### src/rtl/dmem_responder.sv
// Single-port data memory that answers one processor request at a time after a
// fixed number of wait states, and flags completion when DONE_ADDR is stored to.
module dmem_responder #(
    parameter int                WIDTH     = 32,
    parameter int                DEPTH     = 64,
    parameter int                WAIT      = 2,
    parameter logic [WIDTH-1:0]  DONE_ADDR = 32'h0000_0100
) (
    input  logic             clk,
    input  logic             rst_n,
    input  logic             req_valid,
    input  logic             req_we,
    input  logic [WIDTH-1:0] req_addr,
    input  logic [WIDTH-1:0] req_wdata,
    output logic             req_ready,
    output logic             rsp_valid,
    input  logic             rsp_ready,
    output logic [WIDTH-1:0] rsp_rdata,
    output logic             rsp_err,
    output logic             done,
    output logic [WIDTH-1:0] done_value,
    output logic [1:0]       state_dbg
);

    // Handshakes: a request transfers on a rising edge where req_valid && req_ready;
    // a response transfers on a rising edge where rsp_valid && rsp_ready. rsp_* is
    // held constant from the first rsp_valid cycle until that transfer.

    localparam int AW = (DEPTH > 1) ? $clog2(DEPTH) : 1;

    typedef enum logic [1:0] {
        ST_IDLE = 2'd0,
        ST_WAIT = 2'd1,
        ST_RESP = 2'd2
    } state_t;

    state_t           state;
    logic [3:0]       cnt;
    logic             c_we;
    logic [WIDTH-1:0] c_addr;
    logic [WIDTH-1:0] c_wdata;
    logic [WIDTH-1:0] mem [DEPTH];

    logic             req_err;
    logic [WIDTH-1:0] req_rdata;
    logic             cap_err;
    logic [WIDTH-1:0] cap_rdata;

    assign state_dbg = state;

    function automatic logic is_done_store(input logic we, input logic [WIDTH-1:0] addr);
        return we && (addr == DONE_ADDR) && (DONE_ADDR[1:0] == 2'b00);
    endfunction

    // The full address takes part in the range check, so high bits never alias.
    function automatic logic calc_err(input logic we, input logic [WIDTH-1:0] addr);
        if (is_done_store(we, addr))
            return 1'b0;
        return (addr[1:0] != 2'b00) || ((addr >> 2) >= WIDTH'(DEPTH)) || (addr == DONE_ADDR);
    endfunction

    always_comb begin
        req_err   = calc_err(req_we, req_addr);
        req_rdata = '0;
        if (!req_we && !req_err)
            req_rdata = mem[req_addr[AW+1:2]];
        cap_err   = calc_err(c_we, c_addr);
        cap_rdata = '0;
        if (!c_we && !cap_err)
            cap_rdata = mem[c_addr[AW+1:2]];
    end

    always_ff @(posedge clk or negedge rst_n) begin
        if (!rst_n) begin
            state      <= ST_IDLE;
            cnt        <= '0;
            c_we       <= 1'b0;
            c_addr     <= '0;
            c_wdata    <= '0;
            req_ready  <= 1'b1;
            rsp_valid  <= 1'b0;
            rsp_rdata  <= '0;
            rsp_err    <= 1'b0;
            done       <= 1'b0;
            done_value <= '0;
            for (int i = 0; i < DEPTH; i++)
                mem[i] <= '0;
        end else begin
            case (state)
                ST_IDLE: begin
                    if (req_valid) begin
                        c_we      <= req_we;
                        c_addr    <= req_addr;
                        c_wdata   <= req_wdata;
                        cnt       <= 4'(WAIT);
                        req_ready <= 1'b0;
                        if (WAIT == 0) begin
                            state     <= ST_RESP;
                            rsp_valid <= 1'b1;
                            rsp_rdata <= req_rdata;
                            rsp_err   <= req_err;
                        end else begin
                            state <= ST_WAIT;
                        end
                    end
                end
                ST_WAIT: begin
                    cnt <= cnt - 4'd1;
                    if (cnt == 4'd1) begin
                        state     <= ST_RESP;
                        rsp_valid <= 1'b1;
                        rsp_rdata <= cap_rdata;
                        rsp_err   <= cap_err;
                    end
                end
                ST_RESP: begin
                    if (rsp_ready) begin
                        state     <= ST_IDLE;
                        req_ready <= 1'b1;
                        rsp_valid <= 1'b0;
                        rsp_rdata <= '0;
                        rsp_err   <= 1'b0;
                        cnt       <= '0;
                        // Stores commit only here, so an aborted transaction leaves no trace.
                        if (c_we && !cap_err) begin
                            if (is_done_store(c_we, c_addr)) begin
                                if (!done)
                                    done_value <= c_wdata;
                                done <= 1'b1;
                            end else begin
                                mem[c_addr[AW+1:2]] <= c_wdata;
                            end
                        end
                    end
                end
                default: begin
                    state     <= ST_IDLE;
                    req_ready <= 1'b1;
                    rsp_valid <= 1'b0;
                end
            endcase
        end
    end

endmodule

### config.mk
export PLATFORM = ihp-sg13g2
export DESIGN_NAME = dmem_responder
export DESIGN_NICKNAME = d
export VERILOG_FILES = /design/src/rtl/dmem_responder.sv
export SDC_FILE = /design/constraint.sdc
export NUM_CORES = 2
export LEC_CHECK = 0
export BUFFER_PORTS_ARGS = -buffer_cell sg13g2_buf_2
export CAP_MARGIN = 30
export CORE_UTILIZATION = 40
export DETAILED_ROUTE_END_ITERATION = 8
export GPL_TIMING_DRIVEN = 0
export REMOVE_ABC_BUFFERS = 1
export SYNTH_ARGS = -nofsm -noshare
export SYNTH_HDL_FRONTEND = slang
export SYNTH_SLANG_ARGS = --single-unit
### constraint.sdc
create_clock -name clk -period 3.5 [get_ports clk]
set_input_delay 0.175 -clock clk [delete_from_list [all_inputs] [get_ports clk]]
set_output_delay 0.175 -clock clk [all_outputs]
set_load 0.01 [all_outputs]
==> results.md <==
* Starting DRT DRC Count at 6,582
* Later-pin clock latency in the skew report at 0.47 ns
* Drt wl/cell at around 65 um
* Initial antenna violation count at 28
* CTS buffer count at 355
* Core area at 460,500 um^2
* PwrDens at 373.4 nW/um^2
* Switch Pwr at 21.15 mW
* Final #Nets at 8,637
* Final cell count without fillers at ~8,600
* Failing checks: fanout limit, setup timing
* Clock power frac at 32.3%
* Startpoint types: flip-flop
* Worst setup path class: reg2reg
* Placed insts at 8,109
* Initial Utilization at 40.27%
* Sw frac at 27.31%
* Fmax at 284.9 MHz
* Crit-path max FO at 8
* GRT Util Overall at between 10 and 15%
* First-pass GRT wire length at between 700 and 800 mm
* Synth warn at 1
* P_int at 56.27 mW
* Largest stage delay on the critical path at 0.51 ns
* Row Count at ~180
* Drt pass-1 iters at 5
* Final worst setup slack at -0.01004 ns
* Crit path max-delay cell type: buf_1
* Top cell type by total area after synthesis: dfrbpq_1
* Worst Max-Slew Pin Slew at 1.023 ns
* Power Total at slightly below 80 mW
* Mean Syn Cell Area at approximately 26 um^2
* Routability Congestion at between 0.4 and 0.5
* Crit. End Element: flip-flop
* Clk_skew at 0.02219 ns
* Port Buffers at around 140
* Crit path top cell by count: buf_1
* Slew Limit Headroom at 59.21%
* Netlist cell types at 36
* Dpl ws at -2.752 ns
* Drt total wl at 557.5 mm
* Total negative slack at -0.02229 ns
* HPWL after detailed placement at around 420 mm
* Root Driver: buf_16
* I/O pin total at 139
* Worst Path Required at 3.83 ns
* Outcome: finished with violations
* Reg power frac at 45.2%
* DRT antenna net count at 0
* Placement Cell Area at around 190,000 um^2
* Synthesized area at 185,500 um^2
* Grt ovf at 0
* Reg clk slew, reported paths at roughly 0.03 ns
* DRC at 0
* Final Hold Fails at 0
* Post-synth top area share at 57.78%
* Crit path DAT at roughly 3.8 ns
* Layout cell share with drive strength beyond 1 at between 10 and 15%
* Buf+Inv Stages, Crit Path at 7
* RSZ-0062 raised after global routing: no
* Largest net degree at the start of global routing at 17
* CTS tree: done
* H-Tree Depth at 6
* Clk sink count at 2,187
* Combinational fraction of design power at between 20% and 30%
* #FFs+latches synth at 2,187
* Pleak at roughly 18,000 nW
* Sequential share of the synthesized area at 57.78%
* Hold Crit Class: in2reg
* Routed via count at 72,150
* Via density at 8.372
* Max-fanout violation count at 1
* Tapcells at 0
* Slew Limit Fails at 0
* Mapped Cells at ~7,300
* Die H at roughly 720 um
* Vias in the first global route at 72,460
* Critical path cell sequence: buf_1 > buf_1 > buf_1 > nand2b_1 > buf_1 > nor3_2 > nand2_2 > buf_1 > buf_1 > buf_1 > mux2_1
* Die width at 715.9 um
* Clock Tree Buf Depth at 4
* Minimum clock period at about 3.5 ns
* Finish-stage setup viols at 3
* Top post-synthesis cells by area: dfrbpq_1 (58%), mux2_1 (25%), mux4_1 (2.9%)
* Max_cap viols at 0
* Final period utilization at 100.3%
* Die footprint at 512,500 um^2
* Crit path max-delay family: buffers and inverters
* Cell area after layout at a little over 200,000 um^2
* Area grow syn2layout at 11.81%
* Worst vdd rail ir drop at 7.151 mV
per-stage QoR:
stage               hold WS [ns]  utilization [%]
global route             0.04388            45.02
detailed placement        0.2774            40.50
finish                    0.2424            45.03
CTS                      0.02814            44.96
global placement          0.2774            38.00
floorplan                 0.2706                -
cells in the mapped netlist:
cell / number
mux2_1: 2509
dfrbpq_1: 2187
a22oi_1: 413
buf_1: 305
o21ai_1: 240
a221oi_1: 217
buf_8: 203
buf_2: 182
a21oi_1: 176
buf_4: 172
nor2_1: 154
mux4_1: 142
nand2_1: 140
nand3_1: 30
nand2b_1: 22
and2_1: 19
nor4_1: 18
inv_1: 17
nor3_1: 17
a21o_1: 15
buf_16: 12
nand4_1: 12
nand2_2: 11
nor2b_1: 11
and4_1: 7
or2_1: 7
and3_1: 4
nor4_2: 4
nor2b_2: 3
nand3b_1: 2
nor2_2: 2
nor3_2: 2
or4_1: 2
xnor2_1: 2
or3_1: 1
xor2_1: 1
layer usage:
metal   global-route usage [%]  routed length [um]  vias to the layer above
Metal5                  0.5962                9156                        -
Metal4                   2.006               45500                      323
Metal3                   22.97              260000                     3848
Metal2                   29.01              242900                    36690
Metal1                       -                   -                    31290
registers in the layout, indices dropped and copies added, names as in the netlist:
register    cells
state_dbg       2
req_ready       1
c_addr         32
cnt             4
rsp_err         1
c_we            1
rsp_valid       1
done            1
mem          2048
c_wdata        32
done_value     32
rsp_rdata      32
cell families after synthesis:
logic type,share of synthesized area [%]
muxes,27.47
DFF,57.78
AOI/OAI and AO/OA,6.253
buffers and inverters,6.356
and+or+nand+nor,2.125
xor gates and xnor gates,0.02348
cells in the final DEF, fill, tap and decap left out, drive strengths merged, types with 4 or more instances in the layout:
| cell | instances |
|---|---|
| inv | 17 |
| nor2 | 156 |
| mux2 | 2509 |
| and4 | 7 |
| or2 | 7 |
| and2 | 19 |
| a21oi | 176 |
| o21ai | 240 |
| a22oi | 413 |
| mux4 | 142 |
| a21o | 15 |
| a221oi | 217 |
| nor3 | 19 |
| antennanp | 5 |
| nand2 | 151 |
| nor2b | 14 |
| nand2b | 22 |
| nand4 | 12 |
| buf | 2159 |
| nor4 | 22 |
| nand3 | 30 |
| dfrbpq | 2187 |
| dlygate4sd3 | 67 |
| and3 | 4 |
power by group through the flow:
stage	Clock, mW	Combinational [mW]	Sequential (mW)
6_report	25.0	17.4	35.0
5_1_grt	25.7	18.1	35.1
4_1_cts	24.7	16.9	35.0
3_5_place_dp	0	16.5	35.3
3_3_place_gp	0	9.05	41.2
2_1_floorplan	0	7.77	36.8
worst register-to-register path: cells and delay by family, from the launching register on:
family	cells	stage delay, ns
buffers and inverters	7	2.35
DFF	1	0.29
muxes	1	0.25
and+or+nand+nor	3	0.49
worst paths after layout:
kind | from | endpoint | slack, ns | cells after the start
max in group asynchronous | rst_n | mem[1873]$_DFFE_PN0P_ | 1.67 | 7
max reg2reg | c_addr[6]$_DFFE_PN0P_ | mem[1997]$_DFFE_PN0P_ | -0.01 | 11
max | c_addr[6]$_DFFE_PN0P_ | mem[1997]$_DFFE_PN0P_ | -0.01 | 11
min | req_addr[4] | c_addr[4]$_DFFE_PN0P_ | 0.24 | 4
min in group asynchronous | rst_n | mem[495]$_DFFE_PN0P_ | 0.66 | 4
min reg2reg | rsp_rdata[16]$_DFFE_PN0P_ | rsp_rdata[16]$_DFFE_PN0P_ | 0.28 | 2
what timing repair did:
item / in CTS / in global routing
endpoints found under the setup margin: 2050 / 709
resized for setup: 295 / 67
hold endpoints to repair: 73 / 0
hold buffers: 67 / 0
pin swaps: 36 / 21
setup buffers: 44 / 3
layout make-up:
cell class	instances	area [um^2]
fillers	24810	253200
clock buffers	402	18230
inverters	17	101.6
diodes	5	27.22
flip-flops and latches	2187	107100
repair buffers	1824	15110
multi-input cells	4183	66750
Note: power is estimated with default switching activity, not from simulation.
